`src/rtl/lcd_frame_driver.sv`:
```
// HD44780-class character LCD controller: ROWS x COLS frame buffer,
// power-up init, and row-by-row streaming on an 8- or 4-bit bus.
module lcd_frame_driver #(
    parameter int CLK_HZ      = 50_000_000,
    parameter int ROWS        = 4,
    parameter int COLS        = 16,
    parameter int BUS_WIDTH   = 8,
    parameter int POWERUP_US  = 40000,
    parameter int CMD_US      = 50,
    parameter int CLEAR_US    = 2000,
    parameter int E_PULSE_CYC = 25
) (
    input  logic                          clk,
    input  logic                          rst,
    input  logic                          wr_en,
    input  logic [$clog2(ROWS*COLS)-1:0]  wr_addr,
    input  logic [7:0]                    wr_data,
    input  logic                          refresh_req,
    output logic                          busy,
    output logic                          frame_done,
    output logic                          lcd_rs,
    output logic                          lcd_rw,
    output logic                          lcd_e,
    output logic [7:0]                    lcd_data
);
    localparam int CPU     = CLK_HZ / 1_000_000;
    localparam int DEPTH   = ROWS * COLS;
    localparam int AW      = $clog2(DEPTH);
    localparam int RW      = (ROWS > 1) ? $clog2(ROWS) : 1;
    localparam int CW      = (COLS > 1) ? $clog2(COLS) : 1;
    localparam bit BUS4    = (BUS_WIDTH == 4);
    localparam int N_INIT  = BUS4 ? 9 : 8;
    localparam int PWR_CYC = POWERUP_US * CPU;
    localparam int I41_CYC = 4100 * CPU;
    localparam int I01_CYC = 100 * CPU;
    localparam int CMD_CYC = CMD_US * CPU;
    localparam int CLR_CYC = CLEAR_US * CPU;
    localparam int M1      = (PWR_CYC > I41_CYC) ? PWR_CYC : I41_CYC;
    localparam int M2      = (M1 > CLR_CYC) ? M1 : CLR_CYC;
    localparam int M3      = (M2 > CMD_CYC) ? M2 : CMD_CYC;
    localparam int MAX_CYC = (M3 > E_PULSE_CYC) ? M3 : E_PULSE_CYC;
    localparam int CNT_W   = $clog2(MAX_CYC + 1);
    localparam logic [CNT_W-1:0] E_CNT   = CNT_W'(E_PULSE_CYC - 1);
    localparam logic [CNT_W-1:0] PWR_CNT = CNT_W'((PWR_CYC > 0) ? PWR_CYC - 1 : 0);

    typedef enum logic [2:0] {
        S_PWRUP, S_INIT, S_IDLE, S_ROW_ADDR, S_CHAR, S_FRAME_END
    } state_t;

    typedef enum logic [2:0] {
        X_IDLE, X_SETUP, X_HIGH, X_LOW, X_WAIT
    } phase_t;

    state_t           state, state_nx;
    phase_t           phase;
    logic [RW-1:0]    row, row_nx;
    logic [CW-1:0]    col, col_nx;
    logic [3:0]       step, step_nx, init_k;
    logic [CNT_W-1:0] cnt, wait_reg, iss_wait;
    logic [3:0]       lo_nib;
    logic             lo_pend, dirty, done;
    logic             iss, iss_init, iss_addr, iss_char, iss_nib;
    logic [7:0]       iss_byte, row_off;
    logic [AW-1:0]    rd_addr;
    logic             wr_ok, start_frame;
    logic [7:0]       fb [DEPTH];

    function automatic logic [7:0] init_byte(input logic [3:0] k);
        case (k)
            4'd0, 4'd1, 4'd2: init_byte = 8'h30;
            4'd3:             init_byte = 8'h20;
            4'd4:             init_byte = BUS4 ? 8'h28 : 8'h38;
            4'd5:             init_byte = 8'h08;
            4'd6:             init_byte = 8'h01;
            4'd7:             init_byte = 8'h06;
            default:          init_byte = 8'h0C;
        endcase
    endfunction

    assign lcd_rw = 1'b0;
    assign done = (phase == X_WAIT && cnt == '0) ||
                  (phase == X_HIGH && cnt == '0 && !lo_pend && wait_reg == '0);
    assign wr_ok = wr_en && ({1'b0, wr_addr} < (AW+1)'(DEPTH));
    assign start_frame = (state == S_IDLE) && (dirty || refresh_req);

    always_ff @(posedge clk or posedge rst) begin
        if (rst) begin
            state <= S_PWRUP;
            row   <= '0;
            col   <= '0;
            step  <= '0;
        end else begin
            state <= state_nx;
            row   <= row_nx;
            col   <= col_nx;
            step  <= step_nx;
        end
    end

    always_comb begin
        state_nx = state;
        row_nx   = row;
        col_nx   = col;
        step_nx  = step;
        iss_init = 1'b0;
        iss_addr = 1'b0;
        iss_char = 1'b0;
        unique case (state)
            S_PWRUP: if (done) begin
                state_nx = S_INIT;
                step_nx  = '0;
                iss_init = 1'b1;
            end
            S_INIT: if (done) begin
                if (step == 4'(N_INIT - 1)) begin
                    state_nx = S_IDLE;
                end else begin
                    step_nx  = step + 4'd1;
                    iss_init = 1'b1;
                end
            end
            S_IDLE: if (dirty || refresh_req) begin
                state_nx = S_ROW_ADDR;
                row_nx   = '0;
                iss_addr = 1'b1;
            end
            S_ROW_ADDR: if (done) begin
                state_nx = S_CHAR;
                col_nx   = '0;
                iss_char = 1'b1;
            end
            S_CHAR: if (done) begin
                if (col != CW'(COLS - 1)) begin
                    col_nx   = col + 1'b1;
                    iss_char = 1'b1;
                end else if (row != RW'(ROWS - 1)) begin
                    state_nx = S_ROW_ADDR;
                    row_nx   = row + 1'b1;
                    iss_addr = 1'b1;
                end else begin
                    state_nx = S_FRAME_END;
                end
            end
            S_FRAME_END: state_nx = S_IDLE;
            default:     state_nx = S_PWRUP;
        endcase
    end

    always_comb begin
        busy       = (state != S_IDLE);
        frame_done = (state == S_FRAME_END);
    end

    // Byte for the transfer being launched; the buffer is read right here.
    always_comb begin
        init_k = (BUS4 || step_nx < 4'd3) ? step_nx : step_nx + 4'd1;
        rd_addr = AW'(int'(row_nx) * COLS + int'(col_nx));
        case (int'(row_nx))
            0:       row_off = 8'h00;
            1:       row_off = 8'h40;
            2:       row_off = 8'(COLS);
            default: row_off = 8'(8'h40 + COLS);
        endcase
        iss = iss_init | iss_addr | iss_char;
        iss_nib = iss_init && BUS4 && (init_k <= 4'd3);
        unique case (1'b1)
            iss_init: iss_byte = init_byte(init_k);
            iss_addr: iss_byte = 8'h80 | row_off;
            iss_char: iss_byte = fb[rd_addr];
            default:  iss_byte = 8'h00;
        endcase
        iss_wait = CNT_W'(CMD_CYC);
        if (iss_init) begin
            case (init_k)
                4'd0:    iss_wait = CNT_W'(I41_CYC);
                4'd1:    iss_wait = CNT_W'(I01_CYC);
                4'd6:    iss_wait = CNT_W'(CLR_CYC);
                default: iss_wait = CNT_W'(CMD_CYC);
            endcase
        end
    end

    // Reset parks the engine in WAIT so the power-up delay reuses the counter.
    always_ff @(posedge clk or posedge rst) begin
        if (rst) begin
            phase    <= X_WAIT;
            cnt      <= PWR_CNT;
            wait_reg <= '0;
            lo_nib   <= '0;
            lo_pend  <= 1'b0;
            lcd_e    <= 1'b0;
            lcd_rs   <= 1'b0;
            lcd_data <= 8'h00;
        end else if (iss) begin
            phase    <= X_SETUP;
            cnt      <= E_CNT;
            wait_reg <= iss_wait;
            lo_nib   <= iss_byte[3:0];
            lo_pend  <= BUS4 && !iss_nib;
            lcd_rs   <= iss_char;
            lcd_data <= BUS4 ? {iss_byte[7:4], 4'h0} : iss_byte;
        end else begin
            unique case (phase)
                X_SETUP: begin
                    if (cnt != '0) begin
                        cnt <= cnt - 1'b1;
                    end else begin
                        lcd_e <= 1'b1;
                        phase <= X_HIGH;
                        cnt   <= E_CNT;
                    end
                end
                X_HIGH: begin
                    if (cnt != '0) begin
                        cnt <= cnt - 1'b1;
                    end else begin
                        lcd_e <= 1'b0;
                        if (lo_pend) begin
                            phase <= X_LOW;
                            cnt   <= E_CNT;
                        end else if (wait_reg == '0) begin
                            phase <= X_IDLE;
                        end else begin
                            phase <= X_WAIT;
                            cnt   <= wait_reg - 1'b1;
                        end
                    end
                end
                X_LOW: begin
                    if (cnt != '0) begin
                        cnt <= cnt - 1'b1;
                    end else begin
                        lcd_data <= {lo_nib, 4'h0};
                        lo_pend  <= 1'b0;
                        phase    <= X_SETUP;
                        cnt      <= E_CNT;
                    end
                end
                X_WAIT: begin
                    if (cnt != '0) cnt <= cnt - 1'b1;
                    else           phase <= X_IDLE;
                end
                default: ;
            endcase
        end
    end

    // A write always wins over the clear that accompanies a frame start.
    always_ff @(posedge clk or posedge rst) begin
        if (rst) begin
            for (int i = 0; i < DEPTH; i++) fb[i] <= 8'h20;
            dirty <= 1'b1;
        end else begin
            if (wr_ok) fb[wr_addr] <= wr_data;
            if (wr_ok || (refresh_req && !start_frame)) dirty <= 1'b1;
            else if (start_frame)                       dirty <= 1'b0;
        end
    end
endmodule

```
`config.mk`:
```
export PLATFORM = ihp-sg13g2
export DESIGN_NAME = lcd_frame_driver
export DESIGN_NICKNAME = d
export VERILOG_FILES = /design/src/rtl/lcd_frame_driver.sv
export SDC_FILE = /design/constraint.sdc
export NUM_CORES = 1
export LEC_CHECK = 0
export BUFFER_PORTS_ARGS = -buffer_cell sg13g2_buf_2
export CAP_MARGIN = 15
export CELL_PAD_IN_SITES_DETAIL_PLACEMENT = 1
export CELL_PAD_IN_SITES_GLOBAL_PLACEMENT = 1
export CORE_ASPECT_RATIO = 1.25
export CORE_MARGIN = 18
export CORE_UTILIZATION = 45
export CTS_CLUSTER_SIZE = 6
export DETAILED_ROUTE_END_ITERATION = 8
export PLACE_DENSITY = 0.83
export SYNTH_ARGS = -nofsm -noshare
export SYNTH_HDL_FRONTEND = slang
export SYNTH_SLANG_ARGS = --single-unit
```
`constraint.sdc`:
```
create_clock -name clk -period 16.2 [get_ports clk]
set_clock_uncertainty 0.2 [all_clocks]
set_input_delay 2.43 -clock clk [delete_from_list [all_inputs] [get_ports clk]]
set_output_delay 2.43 -clock clk [all_outputs]
set_load 0.01 [all_outputs]
```
Word level (Yosys, flattened, before mapping)
Memories as Yosys holds them, arrays and structs flattened.
Index checks and enable logic that the tools add are counted.
{ "totals": {"reg_bits": 586, "mem_bits_ro": 48, "input_bits": 18, "output_inout_bits": 13, "word_cells": 227, "mem_count": 1} }
{ "op_classes": {"add_sub_neg": 7, "n_lt_le_gt_ge": 4, "n_eq_ne": 33, "n_mux": 71, "bitwise_logic": 5, "n_reduce_logical": 29} }
{ "mem_list": {"columns": ["name", "words", "width", "read_ports", "rd_clocked_by_memory_dff", "wr", "line_no", "rtl"], "rows": [
  ["(no name shown)", 8, 6, 1, 0, 0, "69", "case (k)"]
]} }
{ "op_table": {"columns": ["cell", "count"], "rows": [
  ["512-bit bitwise mux", 1],
  ["21-bit 2-to-1 mux", 6],
  ["21-bit case mux with 3 select lines", 1],
  ["8-bit 2-to-1 mux", 7],
  ["18-bit case mux with 3 select lines", 1],
  ["8-bit binary-select mux with 6-bit select", 1],
  ["8-bit demux with 6-bit select", 1],
  ["3-bit 2-to-1 mux", 15],
  ["21-bit logical NOT", 2],
  ["21-bit by 1-bit subtractor with 21-bit output, second input constant", 2],
  ["4-bit 2-to-1 mux", 7],
  ["8-bit case mux with 3 select lines", 1],
  ["7-bit case mux with 3 select lines", 1],
  ["21-bit nonzero test", 1],
  ["2-bit != test, second input constant", 10],
  ["18-bit 2-to-1 mux", 1],
  ["3-bit case mux with 6 select lines", 1],
  ["4-bit case mux with 2 select lines", 2],
  ["1-bit 2-to-1 mux", 15],
  ["7-bit greater-or-equal comparator, second input constant", 2],
  ["6-bit inverter with 7-bit output", 2],
  ["4-bit by 1-bit adder with 4-bit output, second input constant", 3],
  ["3-bit by 2-bit equality test with 1-bit output, second input constant", 4],
  ["3-bit != test, second input constant", 4],
  ["35 further kinds", 58]
]} }

Longest topological paths before layout
Gate-level depths: netlist of run 1.
{ "depth": {"word_depth": 14, "depth_mapped": 21, "depth_no_buf": 13} }

Least setup slack after synthesis of run 1
No wires, ideal clock.
{ "synth_path": {"path_type": "input to register", "from": "input port wr_en", "to": "register fb[203] (netlist bit)", "arrival_ns": 3.449, "required_ns": 15.878, "slack_ns": 12.429, "stages": 8, "n_path_buf": 4, "path_cell_list": "buf_1 nor2b_1 buf_1 nand3_1 buf_1 nor2_1 buf_1 mux2_1"} }
{ "synth_lines": {"columns": ["element", "line_no", "rtl"], "rows": [
  ["start: declaration", "15", "input logic wr_en,"],
  ["end signal: indexed assignment", "254", "if (wr_ok) fb[wr_addr] <= wr_data;"],
  ["end: declaration", "66", "logic [7:0] fb [DEPTH];"]
]} }

Final worst setup path of run 1
{ "layout_path": {"from": "register cnt[0]", "to": "register lo_nib[3]"} }
{ "layout_via": {"elab_chain_cells": 13, "word_cells_on_any_way": 34} }
{ "layout_lines": {"columns": ["element", "line_no", "rtl"], "rows": [
  ["start: declaration", "59", "logic [CNT_W-1:0] cnt, wait_reg, iss_wait;"],
  ["start signal: assignment", "206", "cnt <= cnt - 1'b1;"],
  ["start signal: assignment", "215", "cnt <= cnt - 1'b1;"],
  ["start signal: assignment", "225", "cnt <= wait_reg - 1'b1;"],
  ["21-bit logical NOT *", "81, 82", null],
  ["1-bit logical AND (3 in a row)", "82", "(phase == X_HIGH && cnt == '0 && !lo_pend && wait_reg == '0);"],
  ["1-bit logical OR *", "81", "assign done = (phase == X_WAIT && cnt == '0) ||"],
  ["4-bit 2-to-1 mux (tied with other cells)", "132", "S_CHAR: if (done) begin"],
  ["4-bit case mux with 2 select lines / 2-bit case mux with 2 select lines (equally long branches)", "108", "unique case (state)"],
  ["6-bit by 4-bit adder with 6-bit output", "157", "rd_addr = AW'(int'(row_nx) * COLS + int'(col_nx));"],
  ["6-bit inverter with 7-bit output (not written as such)", "169", "iss_char: iss_byte = fb[rd_addr];"],
  ["8-bit binary-select mux with 6-bit select", "169", null],
  ["8-bit 2-to-1 mux (not written as such) (2 in a row)", "169", null],
  ["8-bit case mux with 3 select lines", "166", "unique case (1'b1)"],
  ["end signal: assignment", "198", "lo_nib <= iss_byte[3:0];"],
  ["end: declaration", "60", "logic [3:0] lo_nib;"]
]} }
Every way passes the cells marked *; elsewhere a longest branch is shown, timed or not. The select of a mux whose other input is x is not followed.
A chain may end at the register's enable or synchronous reset.

==> qor.yml, run 1 <==
maxSlewHeadroom_pct: 57.2
viasPerCell: 7.77
largest_reg_flops: 512
rr_startpoint: "cnt[0]"
powerDensity_nw_per_um2: 68.5
crit_end: "lo_nib[3]"
power_mw: 3.95
outcome: "complete, but fails checks"
fin_crit_sh_pct: 30.5
required_ps: 16190
ys_types: 39
synth_area_um2: 52600
numCtsBuffers: 113
pin_count: 31
crit_start: "cnt[0]"
ant_nets: 0
finalSetupTns_ps: 0
insertion_delay_ps: 330
crit_arrival_ps: 4940
grt_remaining_overflow: 0
cts_sinks: 574
drt_iter0_drc: 1508
antenna_cells: 0
rows: 100
gp_congestion: 0.524
syn_inst: 2568
setup_violations: 0
syn_area_per_cell_um2: 20.5
synthFlopType: "dfrbpq_1"
tightest_slew_ps: 1070
die_w_um: 342
seq_area_frac_synth_pct: 53.4
hold_viol: 0
synth_seq_cells: 574
ys_top_cells_by_area: "dfrbpq_1 (53%), mux2_1 (21%), buf_1 (2.8%)"
taps: 0
critPathMaxFanout: 8
synthToLayoutAreaGrowth_pct: 9.62
yosys.area.top_type: "dfrbpq_1"
start_util_pct: 45.6
reg2reg_to: "lo_nib[3]"
p_leak_nw: 3770
drt_first_pass_iters: 5
yosys_warnings: 1
hpwlAfterDp_mm: 88.2
drv_slew: 0
ctsResizeCount: 0
drv_fanout: 1
track_usage_pct: 10.8
finalNetCount: 2786
drv_cap: 0
fmax_mhz: 202
ir_drop_mv: 1.60
reg2reg_slack_ps: 11260
final_common_cell: "mux2_1"
die_area_um2: 143000
grt_max_degree: 17
cts_setup_buffers: 0
postCtsHoldBufs: 0
grt_setup_unrepaired: "false"
worstSetupPathType: "reg2reg"
layout-drive-gt1-share_pct: 5.78
drcViolationCount: 0
yosysTopAreaCellShare_pct: 53.4
cts_tree: "built"
wl_per_cell_um: 43.9
core_um2: 115000
num_vias: 21500
clockBufferDepth: 3
synth_fp_nets: 2586
grt_pass1_vias: 21900
antenna_found_initial: 0
finalWorstPathRequiredPeriod_ps: 4940
totalWireLength_mm: 121
hold_path.class: "reg2reg"
r2r_cells: 15
die_h_um: 418
crit_path_end_kind: "flop"
layout_common_cells: "mux2_1 (598), dfrbpq_1 (574), buf_1 (341)"
clock-root-buffer: "buf_16"
grt_pass1_wl_mm: 181
clkTransAtPathRegs_ps: 20
violations: "max-fanout violations"
htree_levels: 4
start_kind: "flop"
portBuffers: 29
==> per-stage QoR <==
stage / instances / setup WS (ps) / cell area, µm² / utilization, % / hold slack [ps]
2_1_floorplan: 2568 / 3730 / 52600 / - / 60.0
3_3_place_gp: 2653 / 11420 / 52600 / 45.5 / 72.3
3_5_place_dp: 2653 / 11390 / 52600 / 45.5 / 80.1
4_1_cts: 2767 / 11260 / 57700 / 50.0 / 86.5
5_1_grt: 2767 / 10950 / 57700 / 50.0 / 98.5
6_report: 2767 / 11260 / 57700 / 50.0 / 85.5
==> worst max-delay path, stage by stage, from the launching register on <==
cell	delay [ps]
dfrbpq_1	220
and3_2	190
nand4_1	340
nor4_2	250
nand4_1	330
a221oi_1	930
buf_1	360
buf_1	250
buf_1	290
buf_1	300
mux2_1	230
mux2_1	180
nand4_1	80
nand4_1	210
a221oi_1	290
nand3_1	160
==> cells by family after synthesis <==
| kind of cell | share of synthesized area, % |
|---|---|
| and+or+nand+nor | 9.59 |
| buffers and inverters | 6.52 |
| muxes | 23.4 |
| AOI/OAI and AO/OA | 6.81 |
| other | 0.0138 |
| xor gates and xnor gates | 0.193 |
| DFF | 53.4 |
==> synth_stat cells (3+ instances only) <==
cell	count
buf_4	20
nor2_2	4
o21ai_1	163
nor3_1	21
nand3_1	68
buf_2	31
a21oi_1	108
xnor2_1	6
a22oi_1	23
buf_8	26
nor4_2	5
and3_1	9
and2_1	26
mux2_1	598
and4_1	4
nor2b_1	16
or4_1	5
nand2b_1	36
dfrbpq_1	574
nand4_1	21
buf_1	205
nand3b_1	6
nor2_1	153
nor4_1	19
buf_16	3
a221oi_1	41
or2_1	10
a21o_1	21
inv_1	106
mux4_1	39
nand2_1	191
==> per-layer routing <==
metal / global-route usage (%) / wire, µm
Metal3: 15.1 / 47800
Metal2: 29.0 / 67500
Metal5: 0 / 96
Metal4: 0.625 / 6090
==> layout make-up <==
class | count | area (µm²)
clock buffer | 113 | 5130
multi-input combinational | 1598 | 21100
clock inverter | 1 | 7.26
timing repair buffer | 370 | 2740
inverter | 110 | 624
sequential | 574 | 28100
tie | 1 | 7.26
fill | 7003 | 57700
==> worst min path at each step <==
stage	from	to	slack [ps]	depth (start not counted)
2_1_floorplan	cnt[2]	cnt[2]	60	2
3_3_place_gp	fb[397]	fb[397]	70	2
3_5_place_dp	fb[445]	fb[445]	80	2
4_1_cts	fb[445]	fb[445]	90	2
5_1_grt	fb[445]	fb[445]	100	2
6_report	cnt[2]	cnt[2]	90	2
==> power breakdown <==
part / internal [mW] / switching (mW)
logic: 0.132 / 0.127
registers: 2.14 / 0.0634
clock network: 1.01 / 0.474
Power figures use the tool's default switching activity.
==> run 2, diff against run 1 <==
--- a/config.mk
+++ b/config.mk
@@ -5,6 +5,7 @@
 export SDC_FILE = /design/constraint.sdc
 export NUM_CORES = 1
 export LEC_CHECK = 0
+export ABC_AREA = 1
 export BUFFER_PORTS_ARGS = -buffer_cell sg13g2_buf_2
 export CAP_MARGIN = 15
 export CELL_PAD_IN_SITES_DETAIL_PLACEMENT = 1
@@ -14,7 +15,7 @@
 export CORE_UTILIZATION = 45
 export CTS_CLUSTER_SIZE = 6
 export DETAILED_ROUTE_END_ITERATION = 8
-export PLACE_DENSITY = 0.83
+export PLACE_DENSITY = 0.89
 export SYNTH_ARGS = -nofsm -noshare
 export SYNTH_HDL_FRONTEND = slang
 export SYNTH_SLANG_ARGS = --single-unit
==> constraint.sdc (replaced) <==
create_clock -name clk -period 4.4 [get_ports clk]
set_clock_uncertainty 0.2 [all_clocks]
set_input_delay 0.66 -clock clk [delete_from_list [all_inputs] [get_ports clk]]
set_output_delay 0.66 -clock clk [all_outputs]
set_load 0.01 [all_outputs]
==> run 2 against run 1 <==
The flow still finishes with violations (max-fanout violations). Via count rose by 27%. Sequential share of layout area fell by 1.5 points. Global-route usage rose by 1.2 points. Count of clock-buffer cells in the layout did not move. Non-clock buffer count rose by 163. Design area rose by 3.2%. Register-to-register slack got worse by 11000 ps. Clock power rose to 3.7 times the previous value. Utilization rose by 0.59 points. Combinational power rose to 3.4 times the previous value. Die area rose by 1.6%.
==> qor.yml, run 2 <==
outcome: "complete, but fails checks"
violations: "max-fanout violations"
portBuffers: 29  # unchanged
clkTransAtPathRegs_ps: 20  # about the same
yosysTopAreaCellShare_pct: 52.5  # -0.91 points
grt_setup_unrepaired: "false"
critPathMaxStageDelay_ps: 360  # -570 ps
cts_setup_buffers: 0  # unchanged
yosys.area.top_type: "dfrbpq_1"
taps: 0  # unchanged
dr_wl_metal3_mm: 53.4  # +12%
p_leak_nw: 3580  # -4.9%
critPathTopFamily: "simple AND/OR/NAND/NOR gates"
finalSetupTns_ps: 0  # unchanged
cpMostUsedCell: "nand3_1"
syn_inst: 3539  # +38%
filler_cell_count: 7970  # +14%
totalWireLength_mm: 137  # +13%
synth_fp_nets: 3557  # +38%
critPathMaxFanout: 8  # unchanged
yosys_warnings: 1  # unchanged
synth_compound_area_share_pct: 12.1  # +5.3 points
grt_remaining_overflow: 0  # unchanged
largest_reg_flops: 512  # unchanged
hold_path.class: "reg2reg"
fmax_mhz: 247  # +22%
hold_viol: 0  # unchanged
power_frac_clock_pct: 38.0  # +0.4 points
start_util_pct: 45.5  # -0.10 points
wl_per_cell_um: 35.9  # -18%
rows: 101  # +1.0%
synth_comb_area_leader: "simple AND/OR/NAND/NOR gates"
crit_arrival_ps: 4060  # -880 ps
synthMuxAreaShare_pct: 0.0678  # -23 points
layout-drive-gt1-share_pct: 5.15  # -0.63 points
insertion_delay_ps: 340  # about the same
start_kind: "flop"
track_usage_pct: 12.1  # +1.2 points
top_layer_used: "Metal5"
maxSlewHeadroom_pct: 54.3  # -2.9 points
required_ps: 4410  # -11,780 ps
synthToLayoutAreaGrowth_pct: 11.2
final_common_cell: "nand2_1"
pin_count: 31  # unchanged
hold_ws_ps: 84.2  # -1.32 ps
critical-path-slowest-cell: "nand2_1"
yosysMostFrequentCell: "nand2_1"
core_um2: 118000  # +2.0%
ys_top_cells_by_area: "dfrbpq_1 (53%), o21ai_1 (10%), nand2_1 (9.6%)"
numCtsBuffers: 113  # unchanged
pwr-share-comb_pct: 6.2  # -0.4 points
htree_levels: 4  # unchanged
drt_first_pass_iters: 5  # unchanged
cts_sinks: 574  # unchanged
path_buf_inv: 4  # unchanged
fin_ws_ps: 349  # -10,910 ps
grt_max_degree: 17  # unchanged
seq_power_share_pct: 55.9  # about the same
ys_types: 29  # -26%
grt_pass1_wl_mm: 206  # +14%
antenna_found_initial: 0  # unchanged
synth_seq_cells: 574  # unchanged
fin_crit_sh_pct: 92.1  # +62 points
synth-xor-area-share_pct: 0.380  # +0.19 points
metal4WireLength_mm: 10.3  # +69%
drcViolationCount: 0  # unchanged
grt_pass1_vias: 27000  # +23%
finalNetCount: 3842  # +38%
synthFlopType: "dfrbpq_1"
layout_common_cells: "nand2_1 (710), o21ai_1 (599), dfrbpq_1 (574)"
drv_slew: 0  # unchanged
pre_cts_ws_ps: 411  # -10,980 ps
gp_congestion: 0.510  # -2.6%
intPower_mw: 11.9  # +260%
crit_path_end_kind: "flop"
hpwlAfterDp_mm: 97.9  # +11%
cts_tree: "built"
antenna_cells: 0  # unchanged
die_h_um: 422  # +0.79%
netSwitchingFraction_pct: 17.3  # +0.48 points
seq_area_frac_synth_pct: 52.5  # -0.91 points
yosys-top-cells-count: "nand2_1 (710), o21ai_1 (599), dfrbpq_1 (574)"
clock-root-buffer: "buf_16"
finalWorstPathRequiredPeriod_ps: 4050  # -893 ps
viasPerCell: 7.16  # -7.9%
drv_cap: 0  # unchanged
syn_area_per_cell_um2: 15.1  # -26%
die_area_um2: 145000  # +1.6%
setup_violations: 0  # unchanged
die_w_um: 345  # +0.77%
drv_fanout: 1  # unchanged
worstPathCellList: "nor2_2 > nand3_1 > nor3_2 > nand3_1 > nor2_2 > nand2_2 > nand2_2 > nand2_2 > nand2_1 > nand2_1 > inv_2 > buf_2 > buf_2 > buf_1 > nand2b_1 > nand3_1 > nand3_1 > nand3_1 > nand3_1 > nand2_1 > nand2_1 > nand3_1 > nand3_1"
synth_area_um2: 53500  # +1.7%
num_vias: 27400  # +27%
p_switching_mw: 2.49  # +270%
drt-metal2-wl_mm: 73.3  # +8.7%
tightest_slew_ps: 1150  # +73.5 ps
clockBufferDepth: 3  # unchanged
ant_nets: 0  # unchanged
ir_drop_mv: 6.75  # +320%
synthSimpleGateAreaFrac_pct: 27.4  # +18 points
powerDensity_nw_per_um2: 242  # +250%
worstSetupPathType: "reg2reg"
drt_iter0_drc: 2132  # +41%
==> run 2: cell types whose count changed after synthesis, sizes merged, moves of 40 or more <==
cell / change
nand3: +432
o21ai: +436
nand2: +529
inv: +41
nand3b: +103
nor2: -71
buf: +78
mux2: -596
a221oi: -40
nand2b: +232
==> run 2: path summary, 6_finish.rpt <==
kind / start / endpoint / slack [ps] / cells after the start
worst max-delay path: wait_reg[11] / lcd_data[1] / 350 / 23
worst min register to register: fb[41] / fb[41] / 80 / 2
max in group asynchronous: rst / fb[5] / 2410 / 7
min in group asynchronous: rst / fb[181] / 490 / 3
worst max register to register: wait_reg[11] / lcd_data[1] / 350 / 23
worst min-delay path: fb[41] / fb[41] / 80 / 2
==> run 2: power groups by stage <==
stage          logic (mW)  clock network, mW  registers [mW]
2_1_floorplan       0.620                  0            8.04
3_5_place_dp        0.849                  0            8.08
6_report            0.888               5.47            8.05
4_1_cts             0.880               5.45            8.05
5_1_grt             0.980               5.66            8.09
3_3_place_gp        0.801                  0            8.07
==> run 2: per-stage QoR <==
step	instances	total power, mW	cell area, µm²	utilization (%)
5_1_grt	3823	14.7	59500	50.6
6_report	3823	14.4	59500	50.6
3_5_place_dp	3709	8.93	54400	46.2
2_1_floorplan	3539	8.66	53500	-
3_3_place_gp	3709	8.87	54400	46.2
4_1_cts	3823	14.4	59500	50.6
==> run 2: area by class of cell <==
type / count / area, µm² / area share, %
timing repair buffer: 533 / 3980 / 6.69
clock buffer: 113 / 5130 / 8.61
tie: 1 / 7.26 / 0.0122
clock inverter: 1 / 7.26 / 0.0122
sequential: 574 / 28100 / 47.2
multi-input combinational: 2450 / 21400 / 36.0
inverter: 151 / 869 / 1.46
==> run 2: logic make-up (layout without fill, tap and decap cells) <==
family	after synthesis	after routing
multiplexers	2	2
buffers and inverters	514	798
AO/OA/AOI/OAI	708	708
AND/OR/NAND/NOR	1726	1726
other	1	1
XOR/XNOR	14	14
flip-flops	574	574
==> run 2: what timing repair did <==
action / in CTS / in global routing
resized for setup: 0 / 1
endpoints found under the setup margin: 0 / 4
hold buffers: 0 / 0
==> run 2: metal layers <==
| layer | vias to the layer above | global-route usage [%] |
|---|---|---|
| Metal1 | 12800 | - |
| Metal2 | 13500 | 31.8 |
| Metal3 | 1087 | 16.6 |
| Metal4 | 14 | 1.44 |
| Metal5 | - | 0 |
==> run 2: tightest hold or removal path, cell delays in order, from the launching register on <==
cell      delay (ps)
dfrbpq_1         170
nand2_1           40
o21ai_1           40
==> run 3, diff against run 2 <==
--- a/config.mk
+++ b/config.mk
@@ -15,7 +15,7 @@
 export CORE_UTILIZATION = 45
 export CTS_CLUSTER_SIZE = 6
 export DETAILED_ROUTE_END_ITERATION = 8
-export PLACE_DENSITY = 0.89
+export PLACE_DENSITY = 0.86
 export SYNTH_ARGS = -nofsm -noshare
 export SYNTH_HDL_FRONTEND = slang
 export SYNTH_SLANG_ARGS = --single-unit
==> constraint.sdc (replaced) <==
create_clock -name clk -period 5.1 [get_ports clk]
set_clock_uncertainty 0.2 [all_clocks]
set_input_delay 0.765 -clock clk [delete_from_list [all_inputs] [get_ports clk]]
set_output_delay 0.765 -clock clk [all_outputs]
set_load 0.01 [all_outputs]
==> run 3 against run 2 <==
The flow still finishes with violations (max-fanout violations). Design area about the same. First-iteration DRC count down 1.9%. Utilization about the same. Critical path depth down 4. Global-route usage down 0.19 points. Register-to-register slack better by 580 ps. Routed wire length down 1.4%. Worst setup slack better by 580 ps. Via count down 1.2%. Count of clock-buffer cells in the layout unchanged. Hold slack worse by 2.2 ps. Critical path type unchanged. Highest routed layer unchanged.
==> qor.yml, run 3 (same netlist as run 2, synthesis figures left out) <==
setup_violations: 0  # unchanged
finalSetupTns_ps: 0  # unchanged
largest_reg_flops: 512  # unchanged
gp_congestion: 0.511  # +0.22%
final_common_cell: "nand2_1"
worstSetupPathType: "reg2reg"
clkTransAtPathRegs_ps: 20  # about the same
crit_path_end_kind: "flop"
grt_remaining_overflow: 0  # unchanged
fin_ws_ps: 932  # +584 ps
required_ps: 5110  # +700 ps
clock-root-buffer: "buf_16"
fin_crit_sh_pct: 81.7  # -10 points
start_kind: "flop"
crit_arrival_ps: 4180  # +120 ps
die_h_um: 422  # unchanged
synthToLayoutAreaGrowth_pct: 11.1  # about the same
maxSlewHeadroom_pct: 42.9  # -11 points
rows: 101  # unchanged
finalNetCount: 3842  # unchanged
drt_iter0_drc: 2092  # -1.9%
powerDensity_nw_per_um2: 209  # -14%
power_frac_clock_pct: 38.0  # about the same
antenna_found_initial: 0  # unchanged
drv_slew: 0  # unchanged
pin_count: 31  # unchanged
totalWireLength_mm: 135  # -1.4%
intPower_mw: 10.3  # -14%
drv_cap: 0  # unchanged
layout-drive-gt1-share_pct: 4.81  # -0.34 points
track_usage_pct: 11.9  # -0.19 points
die_w_um: 345  # unchanged
outcome: "complete, but fails checks"
drcViolationCount: 0  # unchanged
wl_per_cell_um: 35.3  # -1.5%
filler_cell_count: 7935  # -0.44%
netSwitchingFraction_pct: 17.3  # about the same
rr_startpoint: "cnt[0]"
power_mw: 12.4  # -14%
pwr-share-comb_pct: 6.1  # about the same
postCtsHoldBufs: 0  # unchanged
multi_input_area_um2: 21400  # about the same
grt_setup_unrepaired: "false"
ctsResizeCount: 0  # unchanged
drt_first_pass_iters: 5  # unchanged
grt_pass1_vias: 26800  # -0.84%
start_util_pct: 45.5  # unchanged
hp-start: "lcd_e"
drv_fanout: 1  # unchanged
grt_max_degree: 17  # unchanged
seq_power_share_pct: 55.8  # about the same
cts_setup_buffers: 0  # unchanged
crit_start: "cnt[0]"
die_area_um2: 145000  # unchanged
drt-metal2-wl_mm: 72.7  # -0.92%
num_vias: 27000  # -1.2%
hold_path.class: "reg2reg"
htree_levels: 4  # unchanged
tightest_slew_ps: 1430  # +286 ps
portBuffers: 29  # unchanged
taps: 0  # unchanged
clockBufferDepth: 3  # unchanged
viasPerCell: 7.07  # -1.3%
ant_nets: 0  # unchanged
finalWorstPathRequiredPeriod_ps: 4170  # +116 ps
cts_tree: "built"
violations: "max-fanout violations"
core_um2: 118000  # unchanged
ir_drop_mv: 10.1  # +49%
critPathMaxFanout: 8  # unchanged
pre_cts_ws_ps: 1090  # +683 ps
p_switching_mw: 2.15  # -14%
hpwlAfterDp_mm: 98.0  # +0.13%
grt_pass1_wl_mm: 203  # -1.5%
layout_common_cells: "nand2_1 (710), o21ai_1 (599), dfrbpq_1 (574)"
register_area_um2: 28100  # unchanged
numCtsBuffers: 113  # unchanged
p_leak_nw: 3610  # +0.73%
fin_util_pct: 50.6  # about the same
dr_wl_metal3_mm: 54.0  # +1.2%
hold_viol: 0  # unchanged
metal4WireLength_mm: 8.52  # -17%
fmax_mhz: 240  # -2.8%
insertion_delay_ps: 340  # about the same
cts_sinks: 574  # unchanged
==> run 3: cell types whose count changed in the layout (fill, tap and decap cells not counted), sizes merged <==
cell,delta
antennanp,+3
==> run 3: power by group through the flow <==
| stage | sequential [mW] | clock [mW] | combinational, mW |
|---|---|---|---|
| finish | 6.94 | 4.73 | 0.760 |
| global route | 6.97 | 4.89 | 0.840 |
| CTS | 6.94 | 4.71 | 0.751 |
| detailed placement | 6.97 | 0 | 0.733 |
| global placement | 6.96 | 0 | 0.694 |
| floorplan | 6.94 | 0 | 0.535 |
==> run 3: per-stage QoR <==
step / hold slack (ps) / instance area (µm²) / std cells
global route: 95.8 / 59500 / 3823
finish: 82.0 / 59500 / 3826
detailed placement: 76.4 / 54300 / 3709
floorplan: 65.6 / 53500 / 3539
CTS: 85.8 / 59500 / 3823
global placement: 70.4 / 54300 / 3709
==> run 3: layout make-up <==
cell class	instances	area share [%]
Sequential cell	574	47.3
Clock buffer	113	8.62
Timing Repair Buffer	533	6.62
Tie cell	1	0.0122
Inverter	151	1.46
Antenna cell	3	0.0274
Clock inverter	1	0.0122
Multi-Input combinational cell	2450	36.0
==> run 3: routing by layer <==
layer / GRT usage (%) / share of wire (%) / up-vias
Metal1: - / - / 12800
Metal2: 31.2 / 54 / 13200
Metal3: 16.8 / 40 / 1026
Metal4: 0.833 / 6.3 / 4
Metal5: 0 / 0.0059 / -
==> run 3: final timing paths <==
kind	end	slack, ps	cells past startpoint
max	lcd_data[4]	930	19
min	lcd_e	80	2
max reg2reg	lcd_data[4]	930	19
min reg2reg	lcd_e	80	2
max in group asynchronous	fb[481]	2850	8
min in group asynchronous	fb[169]	660	3
==> run 3: critical path: stages (launching register included) <==
cell,delay (ps)
dfrbpq_1,220
nand3_1,220
nor2_2,180
nand4_1,320
nor3_1,420
nand2_2,110
nand2_2,80
buf_1,220
a21oi_1,120
nor2_1,560
buf_1,280
buf_1,170
nand3_1,180
nand3_1,120
nand3_1,140
nand3_1,140
nand2_1,80
nand2_1,70
nand3_1,130
a21oi_1,90
